==> src/rtl/uart_pkg.sv <==
// uart_pkg: types and constants shared by the UART frame parser and the frame builder.
package uart_pkg;
   typedef enum logic [2:0] {P_IDLE, P_LEN, P_PAYLOAD, P_CHK, P_HOLD} parser_state_t;
   localparam logic [7:0] UART_SOF_DEFAULT = 8'hA5;
endpackage

==> src/rtl/uart_frame_buf.sv <==
// uart_frame_buf: payload register file, one synchronous write port and one asynchronous read port.
module uart_frame_buf #(
   parameter int DEPTH = 16,
   parameter int AW = 4
) (
   input  logic          i_Clock,
   input  logic          i_Wr_En,
   input  logic [AW-1:0] i_Wr_Addr,
   input  logic [7:0]    i_Wr_Data,
   input  logic [AW-1:0] i_Rd_Addr,
   output logic [7:0]    o_Rd_Data
);
   logic [7:0] mem [DEPTH];
   always_ff @(posedge i_Clock)
      if (i_Wr_En) mem[i_Wr_Addr] <= i_Wr_Data;
   assign o_Rd_Data = mem[i_Rd_Addr];
endmodule

==> src/rtl/uart_frame_parser.sv <==
// uart_frame_parser: hunts SOF, collects LEN + payload + XOR checksum from uart_rx bytes,
// and holds a good frame for the consumer until acknowledged.
module uart_frame_parser import uart_pkg::*; #(
   parameter int MAX_LEN = 16,
   parameter logic [7:0] SOF_BYTE = UART_SOF_DEFAULT,
   parameter int TIMEOUT_CLKS = 104160,
   localparam int AW = MAX_LEN > 1 ? $clog2(MAX_LEN) : 1
) (
   input  logic          i_Clock,
   input  logic          i_Rst_n,
   input  logic          i_Enable,
   input  logic          i_Rx_DV,
   input  logic [7:0]    i_Rx_Byte,
   output logic          o_Frame_Valid,
   input  logic          i_Frame_Ack,
   output logic [7:0]    o_Frame_Len,
   input  logic [AW-1:0] i_Rd_Addr,
   output logic [7:0]    o_Rd_Data,
   output logic          o_Busy,
   output logic          o_Err_Chk,
   output logic          o_Err_Len,
   output logic          o_Err_Timeout,
   output logic          o_Err_Overrun
);
   localparam int IW = $clog2(MAX_LEN + 1);
   localparam int TW = $clog2(TIMEOUT_CLKS);
   localparam logic [7:0] MAX_B = 8'(MAX_LEN);
   localparam logic [TW-1:0] TMO_LAST = TW'(TIMEOUT_CLKS - 1);
   parser_state_t state, state_nxt;
   logic [7:0] len, chk, buf_rd;
   logic [IW-1:0] idx;
   logic [TW-1:0] cnt;
   logic in_frame, tmo, last, err_len_nxt, err_chk_nxt, err_ovr_nxt;
   assign in_frame = state inside {P_LEN, P_PAYLOAD, P_CHK};
   // A strobe in the same cycle always beats the timeout
   assign tmo = in_frame && !i_Rx_DV && cnt == TMO_LAST;
   assign last = 8'(idx) + 8'd1 == len;
   always_ff @(posedge i_Clock or negedge i_Rst_n)
      if (!i_Rst_n) state <= P_IDLE;
      else state <= i_Enable ? state_nxt : P_IDLE;
   always_comb begin
      state_nxt = state;
      err_len_nxt = 1'b0;
      err_chk_nxt = 1'b0;
      err_ovr_nxt = 1'b0;
      case (state)
         P_IDLE: state_nxt = (i_Rx_DV && i_Rx_Byte == SOF_BYTE) ? P_LEN : P_IDLE;
         P_LEN: if (i_Rx_DV) begin
            err_len_nxt = i_Rx_Byte > MAX_B;
            state_nxt = err_len_nxt ? P_IDLE : (i_Rx_Byte == 8'd0 ? P_CHK : P_PAYLOAD);
         end
         P_PAYLOAD: state_nxt = (i_Rx_DV && last) ? P_CHK : P_PAYLOAD;
         P_CHK: if (i_Rx_DV) begin
            err_chk_nxt = i_Rx_Byte != chk;
            state_nxt = err_chk_nxt ? P_IDLE : P_HOLD;
         end
         // An ack frees the parser in time to judge a coincident byte as a fresh SOF
         P_HOLD: begin
            err_ovr_nxt = i_Rx_DV && !i_Frame_Ack;
            state_nxt = !i_Frame_Ack ? P_HOLD : (i_Rx_DV && i_Rx_Byte == SOF_BYTE) ? P_LEN : P_IDLE;
         end
         default: state_nxt = P_IDLE;
      endcase
      if (tmo) state_nxt = P_IDLE;
   end
   always_comb begin
      o_Frame_Valid = state == P_HOLD;
      o_Busy = state != P_IDLE;
   end
   always_ff @(posedge i_Clock or negedge i_Rst_n)
      if (!i_Rst_n) begin
         len <= '0;
         chk <= '0;
         idx <= '0;
         cnt <= '0;
         o_Err_Chk <= 1'b0;
         o_Err_Len <= 1'b0;
         o_Err_Timeout <= 1'b0;
         o_Err_Overrun <= 1'b0;
      end else if (!i_Enable) begin
         len <= '0;
         chk <= '0;
         idx <= '0;
         cnt <= '0;
         o_Err_Chk <= 1'b0;
         o_Err_Len <= 1'b0;
         o_Err_Timeout <= 1'b0;
         o_Err_Overrun <= 1'b0;
      end else begin
         cnt <= (in_frame && !i_Rx_DV && !tmo) ? cnt + TW'(1) : '0;
         idx <= state == P_PAYLOAD ? idx + IW'(i_Rx_DV) : '0;
         if (i_Rx_DV && state == P_LEN) len <= i_Rx_Byte;
         chk <= !i_Rx_DV ? chk : state == P_LEN ? i_Rx_Byte : state == P_PAYLOAD ? chk ^ i_Rx_Byte : chk;
         o_Err_Chk <= err_chk_nxt;
         o_Err_Len <= err_len_nxt;
         o_Err_Timeout <= tmo;
         o_Err_Overrun <= err_ovr_nxt;
      end
   uart_frame_buf #(.DEPTH(MAX_LEN), .AW(AW)) u_buf (
      .i_Clock   (i_Clock),
      .i_Wr_En   (i_Enable && i_Rx_DV && state == P_PAYLOAD),
      .i_Wr_Addr (idx[AW-1:0]),
      .i_Wr_Data (i_Rx_Byte),
      .i_Rd_Addr (i_Rd_Addr),
      .o_Rd_Data (buf_rd)
   );
   assign o_Frame_Len = len;
   assign o_Rd_Data = 9'(i_Rd_Addr) < {1'b0, len} ? buf_rd : 8'h00;
endmodule

==> config.mk <==
export PLATFORM = asap7
export DESIGN_NAME = uart_frame_parser
export DESIGN_NICKNAME = d
export VERILOG_FILES = /design/src/rtl/uart_pkg.sv /design/src/rtl/uart_frame_buf.sv /design/src/rtl/uart_frame_parser.sv
export SDC_FILE = /design/constraint.sdc
export NUM_CORES = 1
export LEC_CHECK = 0
export BUFFER_PORTS_ARGS = -buffer_cell BUFx3_ASAP7_75t_R
export CAP_MARGIN = 20
export CORE_ASPECT_RATIO = 1.1
export CORE_MARGIN = 2.5
export CORE_UTILIZATION = 45
export CORNER = TC
export DETAILED_ROUTE_END_ITERATION = 6
export PLACE_DENSITY = 0.67
export SYNTH_ARGS = -nofsm -noshare
export SYNTH_HDL_FRONTEND = slang
export SYNTH_SLANG_ARGS = --single-unit
==> constraint.sdc <==
# times in ps, capacitances in fF
create_clock -name i_Clock -period 820 [get_ports i_Clock]
set_input_delay 41 -clock i_Clock [delete_from_list [all_inputs] [get_ports i_Clock]]
set_output_delay 41 -clock i_Clock [all_outputs]
set_load 1 [all_outputs]
==> asap7_excerpts/config.mk <==
# Some lines of asap7/config.mk
# The design's config.mk overrides what is set with ?=.
export DONT_USE_CELLS          = *x1p*_ASAP7* *xp*_ASAP7*
export DONT_USE_CELLS          += SDF* ICG*
export IO_PLACER_H             ?= M4
export IO_PLACER_V             ?= M5
export PLACE_DENSITY ?= 0.60
export MIN_ROUTING_LAYER       ?= M2
export MIN_CLK_ROUTING_LAYER   ?= M4
export MAX_ROUTING_LAYER       ?= M7
==> asap7_excerpts/tech.lef <==
# Some lines of asap7/lef/asap7_tech_1x_201209.lef
LAYER M1
  TYPE ROUTING ;
  DIRECTION VERTICAL ;
  PITCH 0.036 ;
  WIDTH 0.018 ;
END M1
LAYER M2
  TYPE ROUTING ;
  DIRECTION HORIZONTAL ;
  WIDTH 0.018 ;
  PITCH 0.045 0.036 ;
END M2
LAYER M3
  TYPE ROUTING ;
  DIRECTION VERTICAL ;
  PITCH 0.036 ;
  WIDTH 0.018 ;
END M3
LAYER M4
  TYPE ROUTING ;
  DIRECTION HORIZONTAL ;
  PITCH 0.048 ;
  WIDTH 0.024 ;
END M4
LAYER M5
  TYPE ROUTING ;
  DIRECTION VERTICAL ;
  PITCH 0.048 ;
  WIDTH 0.024 ;
END M5
LAYER M6
  TYPE ROUTING ;
  DIRECTION HORIZONTAL ;
  PITCH 0.064 ;
  WIDTH 0.032 ;
END M6
LAYER M7
  TYPE ROUTING ;
  DIRECTION VERTICAL ;
  PITCH 0.064 ;
  WIDTH 0.032 ;
  TYPE ROUTING ;
  DIRECTION VERTICAL ;
END M7
# Some lines of asap7/lef/asap7sc7p5t_28_R_1x_220121a.lef
SITE asap7sc7p5t
  CLASS CORE ;
  SIZE 0.054 BY 0.270 ;
END asap7sc7p5t
==> asap7_excerpts/setRC.tcl <==
# Some lines of asap7/setRC.tcl
# Resistance in kohm and capacitance in fF, per um of wire. Final timing uses extracted values instead.
set_layer_rc -layer M2 -resistance 4.62311E-02 -capacitance 1.84542E-01
set_layer_rc -layer M3 -resistance 3.63251E-02 -capacitance 1.53955E-01
set_layer_rc -layer M4 -resistance 2.03083E-02 -capacitance 1.89434E-01
set_layer_rc -layer M5 -resistance 1.93005E-02 -capacitance 1.71593E-01
set_layer_rc -layer M6 -resistance 1.18619E-02 -capacitance 1.76146E-01
set_layer_rc -layer M7 -resistance 1.25311E-02 -capacitance 1.47030E-01
set_wire_rc -signal -resistance 3.23151E-02 -capacitance 1.73323E-01
set_wire_rc -clock -resistance 5.13971E-02 -capacitance 1.44549E-01
==> asap7_excerpts/cells.lib <==
/* Parts of the Liberty data used for synthesis and timing (excerpt, values as in the source).
   Cells: for some kinds of gate, the type with the most instances after synthesis of the first run.
   Some cells of the worst setup path after synthesis of the first run are included. Some of that
   path's arcs have their delay table, in full. Units and nominal conditions, the same in each file,
   are given once. Other cells, attributes and tables are omitted. */
/* asap7/lib/NLDM/asap7sc7p5t_AO_RVT_TT_nldm_211120.lib.gz */
library (asap7sc7p5t_AO_RVT_TT_nldm_211120) {
  delay_model : table_lookup;
  capacitive_load_unit (1,ff);
  leakage_power_unit : "1pW";
  time_unit : "1ps";
  voltage_unit : "1V";
  nom_temperature : 25;
  nom_voltage : 0.7;
  operating_conditions (PVT_0P7V_25C) {
    process : 1;
    temperature : 25;
    voltage : 0.7;
  }
  cell (AO21x1_ASAP7_75t_R) {
    area : 0.08748;
    leakage_power () {
      value : 121.333;
    }
    pin (Y) {
      direction : output;
      function : "(A1 * A2) + (B)";
      max_capacitance : 46.08;
    }
    pin (A1) {
      direction : input;
      capacitance : 0.556025;
    }
    pin (A2) {
      direction : input;
      capacitance : 0.57002;
    }
    pin (B) {
      direction : input;
      capacitance : 0.570737;
    }
  }
}
/* asap7/lib/NLDM/asap7sc7p5t_INVBUF_RVT_TT_nldm_220122.lib.gz */
library (asap7sc7p5t_INVBUF_RVT_TT_nldm_211120) {
  lu_table_template (delay_template_7x7_x1) {
    variable_1 : input_net_transition;
    variable_2 : total_output_net_capacitance;
  }
  cell (BUFx3_ASAP7_75t_R) {
    area : 0.08748;
    pin (Y) {
      direction : output;
      function : "A";
      max_capacitance : 92.16;
      timing () {
        related_pin : "A";
        timing_sense : positive_unate;
        timing_type : combinational;
        cell_fall (delay_template_7x7_x1) {
          index_1 ("5, 10, 20, 40, 80, 160, 320");
          index_2 ("1.44, 2.88, 5.76, 11.52, 23.04, 46.08, 92.16");
          values ( \
            "16.6395, 18.8667, 22.6254, 29.2754, 41.9648, 67.0208, 116.975", \
            "18.3329, 20.5664, 24.3236, 30.9962, 43.6936, 68.7655, 118.733", \
            "22.0225, 24.2364, 27.9728, 34.4761, 47.1618, 72.2073, 122.171", \
            "28.2286, 30.5576, 34.4179, 41.1153, 53.6814, 78.6843, 128.637", \
            "36.802, 39.3076, 43.3931, 50.3196, 63.009, 88.0221, 137.98", \
            "48.5232, 51.374, 55.7983, 62.9923, 75.8811, 100.929, 150.946", \
            "64.3952, 67.6884, 72.6856, 80.5673, 93.6845, 118.575, 168.232" \
          );
        }
      }
    }
    pin (A) {
      direction : input;
      capacitance : 0.62959;
    }
  }
  cell (INVx1_ASAP7_75t_R) {
    area : 0.04374;
    leakage_power () {
      value : 51.1588;
    }
    pin (Y) {
      direction : output;
      function : "!A";
      max_capacitance : 46.08;
    }
    pin (A) {
      direction : input;
      capacitance : 0.619928;
    }
  }
}
/* asap7/lib/NLDM/asap7sc7p5t_SEQ_RVT_TT_nldm_220123.lib */
library (asap7sc7p5t_SEQ_RVT_TT_nldm_220123) {
  cell (DFFHQNx1_ASAP7_75t_R) {
    area : 0.2916;
    leakage_power () {
      value : 229.737;
    }
    pin (QN) {
      direction : output;
      function : "IQN";
      max_capacitance : 46.08;
    }
    pin (CLK) {
      direction : input;
      capacitance : 0.474736;
    }
    pin (D) {
      direction : input;
      capacitance : 0.558822;
    }
    ff (IQN,IQNN) {
      clocked_on : "CLK";
      next_state : "!D";
    }
  }
}
/* asap7/lib/NLDM/asap7sc7p5t_SIMPLE_RVT_TT_nldm_211120.lib.gz */
library (asap7sc7p5t_SIMPLE_RVT_TT_nldm_211120) {
  lu_table_template (delay_template_7x7_x1) {
    variable_1 : input_net_transition;
    variable_2 : total_output_net_capacitance;
  }
  cell (AND2x4_ASAP7_75t_R) {
    area : 0.1458;
    pin (Y) {
      direction : output;
      function : "(A * B)";
      max_capacitance : 184.32;
      timing () {
        related_pin : "B";
        timing_sense : positive_unate;
        timing_type : combinational;
        cell_rise (delay_template_7x7_x1) {
          index_1 ("5, 10, 20, 40, 80, 160, 320");
          index_2 ("2.88, 5.76, 11.52, 23.04, 46.08, 92.16, 184.32");
          values ( \
            "18.6756, 22.2682, 28.5449, 40.2857, 63.2685, 109.031, 200.424", \
            "20.1789, 23.7591, 30.0405, 41.7883, 64.7817, 110.548, 201.936", \
            "23.3771, 26.9482, 33.2286, 44.9868, 67.9941, 113.772, 205.17", \
            "28.2726, 31.9331, 38.3142, 50.109, 73.11, 118.879, 210.289", \
            "34.775, 38.4717, 44.768, 56.6828, 79.77, 125.643, 216.998", \
            "43.2358, 47.1337, 53.5716, 65.3114, 88.4222, 134.665, 225.958", \
            "53.4335, 57.8262, 64.5998, 76.3532, 99.2799, 145.099, 236.736" \
          );
        }
      }
    }
    pin (A) {
      direction : input;
      capacitance : 1.02282;
    }
    pin (B) {
      direction : input;
      capacitance : 0.986417;
    }
  }
  cell (NOR2x1_ASAP7_75t_R) {
    area : 0.08748;
    leakage_power () {
      value : 82.0628;
    }
    pin (Y) {
      direction : output;
      function : "(!A * !B)";
      max_capacitance : 46.08;
    }
    pin (A) {
      direction : input;
      capacitance : 1.00136;
    }
    pin (B) {
      direction : input;
      capacitance : 1.01718;
    }
  }
  cell (OR4x1_ASAP7_75t_R) {
    area : 0.10206;
    pin (Y) {
      direction : output;
      function : "(A) + (B) + (C) + (D)";
      max_capacitance : 46.08;
      timing () {
        related_pin : "D";
        timing_sense : positive_unate;
        timing_type : combinational;
        cell_fall (delay_template_7x7_x1) {
          index_1 ("5, 10, 20, 40, 80, 160, 320");
          index_2 ("0.72, 1.44, 2.88, 5.76, 11.52, 23.04, 46.08");
          values ( \
            "36.674, 40.7448, 47.3437, 58.3922, 78.1093, 115.792, 190.54", \
            "37.6846, 41.7428, 48.3407, 59.393, 79.099, 116.809, 191.546", \
            "39.549, 43.6281, 50.2253, 61.2706, 80.98, 118.685, 193.412", \
            "42.9612, 47.0284, 53.5922, 64.6341, 84.3385, 122.039, 196.768", \
            "47.8582, 52.0525, 58.8766, 70.0989, 89.9795, 127.712, 202.461", \
            "54.7942, 59.236, 66.3184, 77.8726, 98.0583, 136.125, 210.858", \
            "65.7483, 70.5089, 78.165, 90.1969, 110.737, 148.931, 224.166" \
          );
        }
      }
    }
    pin (A) {
      direction : input;
      capacitance : 0.596175;
    }
    pin (B) {
      direction : input;
      capacitance : 0.551855;
    }
    pin (C) {
      direction : input;
      capacitance : 0.547777;
    }
    pin (D) {
      direction : input;
      capacitance : 0.567232;
    }
  }
}
-- Use of the excerpt's cells after synthesis of the first run
- instances and area (cell type ; number ; area (um^2)):
    NOR2x1 ; 133 ; 11.635
    AO21x1 ; 132 ; 11.547
    DFFHQNx1 ; 128 ; 37.325
    INVx1 ; 105 ; 4.593
    BUFx3 ; 20 ; 1.750
    OR4x1 ; 11 ; 1.123
    AND2x4 ; 1 ; 0.146
    other types (25) ; 479 ; 61.046
    all cells ; 1009 ; 129.164

-- Cell delays on the worst setup path before layout of the first run
OpenSTA, ideal clock, no wires.
- path kind: reg-to-reg
- clock arrival at the launching flip-flop: 0.0 ps
- arcs (cell type ; arc ; transitions ; slew at the input (ps) ; fanout ; load capacitance (fF) ; cell delay (ps) ; arrival at the output (ps)):
    DFFASRHQNx1 ; CLK->QN ; rise->fall ; 0.0 ; 4 ; 2.98 ; 65.9 ; 65.9
    OR5x1 ; E->Y ; fall->fall ; 38.8 ; 6 ; 3.98 ; 67.8 ; 133.7
    OR5x1 ; E->Y ; fall->fall ; 38.7 ; 1 ; 0.63 ; 50.9 ; 184.6
    BUFx3 ; A->Y ; fall->fall ; 15.6 ; 8 ; 4.79 ; 25.1 ; 209.7
    OR4x1 ; D->Y ; fall->fall ; 15.4 ; 3 ; 2.46 ; 47.4 ; 257.1
    XOR2x2 ; B->Y ; fall->rise ; 26.2 ; 1 ; 0.99 ; 38.3 ; 295.5
    AND2x4 ; B->Y ; rise->rise ; 11.3 ; 1 ; 0.56 ; 17.7 ; 313.2
- data arrival time: 313.2 ps
- data required time: 801.5 ps
- slack: 488.3 ps

==> flow_summary.ini, run 1 <==
[synth]
ys_types = 32
synth_area_leader_cell = DFFHQNx1
yosysWarnings = 1
synth_ff_type = DFFHQNx1
ys_seq_area_frac = 0.421
synthTopCellsByCount = NOR2x1 (133), AO21x1 (132), DFFHQNx1 (128), INVx1 (105), NAND2x1 (89)
ys_ff_latch = 173
async_reset_ff_frac = 0.260
synth_top_cells_by_area = DFFHQNx1 (29%), DFFASRHQNx1 (13%), NOR2x1 (9.0%)
syn_area_um2 = 129
synth.top_cell.area_share = 0.289
syn_area_per_cell_um2 = 0.128
synthCells = 1009
synth.most_common_cell = NOR2x1

[route]
vias = 8651
final_antenna_net_count = 0
first_pass_iters = 4
routed_via_density = 7.31
first_iter_violations = 250
wl_m4_um = 220
drt-m2-wl_um = 1090
wl_m3_um = 1320
wl_um = 2660
wire_per_inst_um = 2.25
highest_layer = M5
drc = 0

[final_layout]
nNetsFinal = 1057
final_area_um2 = 141
utilization = 0.498
syn2layout_area_growth_pct = 8.94
drive_gt1_frac = 0.212
n_antenna_cell = 0

[power]
irDropWorstVdd_v = 0.00136
power.density_nw_per_um2 = 3560
leakage_nw = 118

[setup_path]
end_kind = primary output
start_kind = primary input
critPathMaxFanout = 39
crit_type = primary input to primary output
required_ps = 779
arrival_ps = 390

[grt]
grt_max_degree = 46
grt_usage = 0.0653
grt_pass1_vias = 7603
gr-total-overflow = 0
grt_first_pass_wirelength_um = 4090

[placement]
hpwl_um = 1790
pre_cts_slack_ps = 401
dpl_cell_area_um2 = 133
port_buffers = 38
place.gp.congestion = 0.541

[timing]
timing.final.crit_share = 0.525
worst_slack_ps = 389
max_clock_freq_mhz = 2320
fin_hold_ws_ps = 1.43
hold_violations = 0
fin_crit_ps = 431
skew_ps = 7.64
setup_viol_count_final = 0
slew_headroom = 0.353
rsz0062_at_grt = false
tightest_slew_ps = 207
slew_viol_final = 0
final.setup.tns_ps = 0

[cts]
cts_setup_buffers = 0
hold_buffers = 8
clk_pin_slew_worst_paths_ps = 19
clk_latency_ps = 87
ctsHtreeMaxLevel = 4
root_buffer = BUFx4
cts_resized = 0
clock_path_buffers = 2
clock-sinks = 173
cts_tree = built
numCtsBuffers = 17

[floorplan]
dieArea_um2 = 482
row_count = 65
die_w_um = 21.2
ios = 39
start_util = 0.457
fp.dieH_um = 22.8
core_area_um2 = 282

[run_status]
status = completed

[worst_hold_path]
holdCritPathClass = primary input to register

[flow_run]
drv_cap = 0
[power by group]
| part | switching [W] | internal, W | total, W |
|---|---|---|---|
| sequential | 0.00000296 | 0.000223 | 0.000226 |
| combinational | 0.0000218 | 0.0000174 | 0.0000393 |
| clock | 0.000114 | 0.000121 | 0.000236 |
| total | 0.000139 | 0.000362 | 0.000501 |
[cells by family after synthesis]
family | Yosys count | share of synthesized area
xor+xnor | 30 | 0.0373
fa+ha+maj | 1 | 0.00102
flops | 173 | 0.421
other cells | 1 | 0.000339
buf+inv | 189 | 0.0852
compound gates | 243 | 0.192
simple gates | 372 | 0.264
[worst max-delay path: stages]
cell,delay (ps)
BUFx3,41
INVx1,95
OA211x2,79
OR3x1,29
OA211x2,39
OA21x2,26
BUFx3,18
[per-layer routing]
layer	vias to the layer above	global-route usage
M1	3389	-
M2	4858	0.152
M3	383	0.134
M4	21	0.0200
M5	0	0.00923
M6	0	0
M7	-	0
[sequential cells by signal, summed over array words and instances (netlist names)]
register	count
u_buf.mem	128
cnt	17
o_Err_Len	1
o_Err_Chk	1
chk	8
idx	5
o_Frame_Len	8
o_Err_Timeout	1
o_Err_Overrun	1
state	3
[final cells by class]
class                           instances  area (um2)
Tie cell                               45        1.97
Timing Repair Buffer                   52        4.86
Tap cell                              130        3.79
Inverter                              105        4.59
Clock inverter                         13        3.15
Multi-Input combinational cell        646        63.7
Fill cell                            1419         142
Clock buffer                           19        4.24
Sequential cell                       173        54.4
[layout by cell type, fill, tap and decap left out, types with 11 or more instances in the layout]
master	count
AND3x1	42
BUFx10	16
NOR2x1	133
INVx1	105
AND4x1	21
XNOR2x2	20
BUFx2	11
OA211x2	65
AO21x1	132
OR3x1	43
DFFASRHQNx1	45
BUFx3	39
NAND2x1	89
OR4x1	11
TIEHIx1	45
DFFHQNx1	128
AND2x2	14
OA21x2	14
[metrics by stage]
step,instances,power (W)
final,1183,0.000501
after floorplan,1053,0.000266
after detailed placement,1140,0.000273
after global placement,1138,0.000271
after global routing,1183,0.000512
after CTS,1180,0.000503
[worst paths after layout]
| path | start | to | slack, ps | cells after the start |
|---|---|---|---|---|
| max | i_Rd_Addr[1] | o_Rd_Data[6] | 389 | 7 |
| min | i_Rx_Byte[0] | u_buf.mem[11][0]$_DFFE_PP_ | 1 | 2 |
| max reg2reg | state[1]$_DFFE_PN0P_ | u_buf.mem[4][4]$_DFFE_PP_ | 455 | 5 |
| min reg2reg | u_buf.mem[13][6]$_DFFE_PP_ | u_buf.mem[13][6]$_DFFE_PP_ | 67 | 2 |
| max in group asynchronous | i_Rst_n | idx[0]$_DFF_PN0_ | 750 | 3 |
| min in group asynchronous | i_Rst_n | cnt[12]$_DFF_PN0_ | 13 | 3 |
No activity file was read; power rests on OpenSTA's default activity.
==> inputs of run 2 (changes only) <==
--- a/config.mk
+++ b/config.mk
@@ -12,7 +12,7 @@
 export CORE_UTILIZATION = 45
 export CORNER = TC
 export DETAILED_ROUTE_END_ITERATION = 6
-export PLACE_DENSITY = 0.67
+export PLACE_DENSITY = 0.7
 export SYNTH_ARGS = -nofsm -noshare
 export SYNTH_HDL_FRONTEND = slang
 export SYNTH_SLANG_ARGS = --single-unit
==> constraint.sdc (replaced) <==
# times in ps, capacitances in fF
create_clock -name i_Clock -period 370 [get_ports i_Clock]
set_input_delay 18.5 -clock i_Clock [delete_from_list [all_inputs] [get_ports i_Clock]]
set_output_delay 18.5 -clock i_Clock [all_outputs]
set_load 1 [all_outputs]
==> flow_summary.ini, run 2 (same netlist as run 1, synthesis figures left out) <==
[route]
drt-m2-wl_um = 1040
wl_m3_um = 1250
drc = 0
wl_m4_um = 241
vias = 8686
first_iter_violations = 210
wl_um = 2580
final_antenna_net_count = 0
routed_via_density = 7.05
wire_per_inst_um = 2.09
first_pass_iters = 4

[setup_path]
crit_type = register to primary output
end_kind = primary output
arrival_ps = 334
start_kind = register
worstReg2RegStart = cnt[1]$_DFF_PN0_
critPathMaxFanout = 8
required_ps = 352
crit_start = o_Frame_Len[0]$_DFFE_PN0P_

[grt]
grt_max_degree = 53
gr-total-overflow = 0
grt_pass1_vias = 7921
grt_usage = 0.0643
grt_first_pass_wirelength_um = 4050

[power]
power.density_nw_per_um2 = 7670
p_int_w = 0.000812
p_comb_frac = 0.084
p_switching_w = 0.000287
pwr-share-seq = 0.457
p_total_w = 0.00110
irDropWorstVdd_v = 0.00355
p_clk_frac = 0.459
switching_share = 0.261
leakage_nw = 123

[floorplan]
start_util = 0.457
row_count = 65
die_w_um = 21.2
ios = 39
core_area_um2 = 282
dieArea_um2 = 482
fp.dieH_um = 22.8

[timing]
final.setup.tns_ps = 0
rsz0062_at_grt = false
slew_viol_final = 0
worst_slack_ps = 17.6
tightest_slew_ps = 208
max_clock_freq_mhz = 2840
hold_violations = 0
skew_ps = 6.22
fin_crit_ps = 352
setup_viol_count_final = 0
timing.final.crit_share = 0.953
slew_headroom = 0.350

[cts]
cts_tree = built
clock_path_buffers = 2
clk_latency_ps = 85
numCtsBuffers = 17
hold_buffers = 39
cts_resized = 0
clk_pin_slew_worst_paths_ps = 18
ctsHtreeMaxLevel = 4
root_buffer = BUFx4
cts_setup_buffers = 0
clock-sinks = 173

[final_layout]
largest-register = u_buf.mem
syn2layout_area_growth_pct = 10.9
nNetsFinal = 1106
final_area_um2 = 143
largest_reg_flops = 128
drive_gt1_frac = 0.247
reg_top3 = u_buf.mem x128, cnt x17
utilization = 0.507
n_antenna_cell = 0
mostFrequentLayoutCell = NOR2x1
layout_common_cells = NOR2x1 (133), AO21x1 (132), DFFHQNx1 (128), INVx1 (105), NAND2x1 (89)

[placement]
dpl_cell_area_um2 = 134
place.gp.congestion = 0.550
hpwl_um = 1630
port_buffers = 38
pre_cts_slack_ps = 45.3

[worst_hold_path]
holdCritPathClass = primary input to register
hp-start = i_Rx_Byte[3]

[flow_run]
drv_cap = 0

[run_status]
status = completed
run 2: routing by layer:
| layer | global-route usage | vias up | part of all wire |
|---|---|---|---|
| M1 | - | 3487 | - |
| M2 | 0.148 | 4774 | 0.40 |
| M3 | 0.130 | 391 | 0.48 |
| M4 | 0.0182 | 34 | 0.093 |
| M5 | 0.0140 | 0 | 0.020 |
| M6 | 0 | 0 | 0 |
| M7 | 0 | - | 0 |
run 2: final cells by class:
class	count	area, um2
Multi-Input combinational cell	646	63.7
Sequential cell	173	54.4
Tap cell	130	3.79
Clock inverter	11	1.91
Fill cell	1434	139
Clock buffer	21	4.52
Tie cell	45	1.97
Timing Repair Buffer	101	8.37
Inverter	105	4.59
run 2: final timing paths:
path / to / slack [ps] / cells past startpoint
max reg2reg: cnt[14]$_DFF_PN0_ / 37 / 5
min reg2reg: u_buf.mem[9][5]$_DFFE_PP_ / 68 / 2
min in group asynchronous: cnt[9]$_DFF_PN0_ / 11 / 4
min: o_Frame_Len[3]$_DFFE_PN0P_ / 3 / 3
max: o_Rd_Data[5] / 18 / 6
max in group asynchronous: chk[4]$_DFFE_PN0P_ / 300 / 4
run 2: worst max-delay path, cell delays in order (launching register included):
cell and delay, ps:
DFFASRHQNx1 70, OR2x2 32, MAJx2 27, AO221x1 30, NAND2x1 37, OA21x2 33, BUFx3 18
run 2: per-stage QoR:
step	std cells	hold slack, ps
3_5_place_dp	1160	45.7
5_1_grt	1232	0.537
6_report	1232	3.29
2_1_floorplan	1053	-2.66
3_3_place_gp	1160	45.9
4_1_cts	1231	0.190
run 2: power groups by stage:
stage / registers (W) / clock network (W) / logic [W]
2_1_floorplan: 0.000518 / 0 / 0.0000702
6_report: 0.000502 / 0.000504 / 0.0000920
5_1_grt: 0.000502 / 0.000525 / 0.0000968
3_5_place_dp: 0.000519 / 0 / 0.0000845
3_3_place_gp: 0.000519 / 0 / 0.0000842
4_1_cts: 0.000503 / 0.000509 / 0.0000920
==> inputs of run 3 (changes only) <==
--- a/config.mk
+++ b/config.mk
@@ -12,7 +12,8 @@
 export CORE_UTILIZATION = 45
 export CORNER = TC
 export DETAILED_ROUTE_END_ITERATION = 6
-export PLACE_DENSITY = 0.7
+export GPL_ROUTABILITY_DRIVEN = 0
+export PLACE_DENSITY = 0.77
 export SYNTH_ARGS = -nofsm -noshare
 export SYNTH_HDL_FRONTEND = slang
 export SYNTH_SLANG_ARGS = --single-unit
==> flow_summary.ini, run 3 (same netlist as run 1, synthesis figures left out) <==
[cts]
cts_tree = built
clock-sinks = 173
clk_pin_slew_worst_paths_ps = 19
cts_resized = 0
ctsHtreeMaxLevel = 4
numCtsBuffers = 17
root_buffer = BUFx4
clk_latency_ps = 86
clock_path_buffers = 2

[route]
drc = 0
first_pass_iters = 4
final_antenna_net_count = 0
wire_per_inst_um = 2.07
routed_via_density = 7.16
first_iter_violations = 201
wl_um = 2570
vias = 8856

[grt]
grt_max_degree = 46
gr-total-overflow = 0
busiest_layer = M2
grt_pass1_vias = 7825
use_m2 = 0.145
grt_first_pass_wirelength_um = 4010
grt_util_m3 = 0.131
use_m4 = 0.0192
grt_usage = 0.0636

[power]
pwr-share-seq = 0.460
p_switching_w = 0.000308
leakage_nw = 124
p_clk_frac = 0.455
p_comb_frac = 0.086
power.density_nw_per_um2 = 7560
irDropWorstVdd_v = 0.00299
p_int_w = 0.000782
switching_share = 0.282
p_total_w = 0.00109

[timing]
max_clock_freq_mhz = 2810
slew_viol_final = 0
setup_viol_count_final = 0
tightest_slew_ps = 203
rsz0062_at_grt = false
fin_crit_ps = 356
skew_ps = 6.20
fin_hold_ws_ps = 3.43
slew_headroom = 0.365
timing.final.crit_share = 0.961
hold_violations = 0
final.setup.tns_ps = 0

[final_layout]
mostFrequentLayoutCell = NOR2x1
final_area_um2 = 144
largest_reg_flops = 128
regArea_um2 = 54.4
syn2layout_area_growth_pct = 11.7
drive_gt1_frac = 0.250
reg_top3 = u_buf.mem x128, cnt x17
largest-register = u_buf.mem
layout_common_cells = NOR2x1 (133), AO21x1 (132), DFFHQNx1 (128), INVx1 (105), NAND2x1 (89)
fillCellCount = 1374
nNetsFinal = 1111
n_antenna_cell = 0
utilization = 0.511
multiInputGateArea_um2 = 63.7

[setup_path]
crit_type = register to primary output
required_ps = 352
critPathMaxFanout = 8
arrival_ps = 337
cp_cell_sequence = OR2x2 -> MAJx2 -> AO221x1 -> NAND2x1 -> OA21x2 -> BUFx3
critical-path-max-stage-delay_ps = 73
rrSetupSlack_ps = 37
worstReg2RegStart = cnt[0]$_DFF_PN0_
end_kind = primary output
start_kind = register
cp_slowest_cell = DFFASRHQNx1
reg2reg_depth = 5
rr_endpoint = cnt[14]$_DFF_PN0_

[floorplan]
row_count = 65
die_w_um = 21.2
core_area_um2 = 282
dieArea_um2 = 482
start_util = 0.457
ios = 39
fp.dieH_um = 22.8

[placement]
port_buffers = 38
hpwl_um = 1650
dpl_cell_area_um2 = 134

[flow_run]
drv_cap = 0

[worst_hold_path]
hp-start = i_Rx_Byte[0]
holdCritPathClass = primary input to register
holdPathEnd = u_buf.mem[15][0]$_DFFE_PP_
holdPathStages = 4

[run_status]
status = completed
## run 3: critical path: cells and delay by family (launching register included)
family | cells | cell delay [ps]
AO/OA/AOI/OAI | 2 | 63
adder cells (fa/ha/maj) | 1 | 27
buffers and inverters | 1 | 18
flip-flops | 1 | 73
AND/OR/NAND/NOR | 2 | 68
## run 3: per-layer routing
layer | vias to the layer above | share of wire | wire length (um)
M6 | 0 | 0 | 0
M4 | 37 | 0.11 | 271
M5 | 0 | 0.012 | 32
M3 | 475 | 0.50 | 1280
M7 | - | 0 | 0
M1 | 3497 | - | -
M2 | 4847 | 0.38 | 979
## run 3: worst max path at each step
stage / from / endpoint / slack [ps] / cells after the start
2_1_floorplan: cnt[1]$_DFF_PN0_ / cnt[14]$_DFF_PN0_ / 38 / 6
3_3_place_gp: cnt[1]$_DFF_PN0_ / cnt[14]$_DFF_PN0_ / 47 / 5
3_5_place_dp: cnt[1]$_DFF_PN0_ / cnt[14]$_DFF_PN0_ / 43 / 5
4_1_cts: o_Frame_Len[0]$_DFFE_PN0P_ / o_Rd_Data[0] / 15 / 6
5_1_grt: o_Frame_Len[0]$_DFFE_PN0P_ / o_Rd_Data[0] / 3 / 6
6_report: o_Frame_Len[0]$_DFFE_PN0P_ / o_Rd_Data[0] / 14 / 6
## run 3: per-stage QoR
stage | setup slack, ps | std cells
6_report | 14.4 | 1237
5_1_grt | 2.96 | 1237
2_1_floorplan | 38.3 | 1053
4_1_cts | 15.2 | 1237
3_3_place_gp | 47.3 | 1164
3_5_place_dp | 42.5 | 1164
## run 3: power by group through the flow
| stage | logic [W] | clock network (W) | registers [W] |
|---|---|---|---|
| 2_1_floorplan | 0.0000702 | 0 | 0.000518 |
| 3_3_place_gp | 0.0000840 | 0 | 0.000519 |
| 3_5_place_dp | 0.0000848 | 0 | 0.000519 |
| 4_1_cts | 0.0000933 | 0.000496 | 0.000502 |
| 5_1_grt | 0.0000982 | 0.000515 | 0.000501 |
| 6_report | 0.0000932 | 0.000496 | 0.000501 |
## run 3: cell type report
cell class | count | area share
clock buffers | 18 | 0.0264
clock inverters | 14 | 0.0223
inverters | 105 | 0.0318
multi-input cells | 646 | 0.442
flip-flops and latches | 173 | 0.377
well taps | 130 | 0.0263
tie cells | 45 | 0.0136
repair buffers | 106 | 0.0609
## run 3: timing repair
action,in CTS,in global routing
hold buffers,41,0
hold endpoints to repair,202,0
setup buffers,0,0
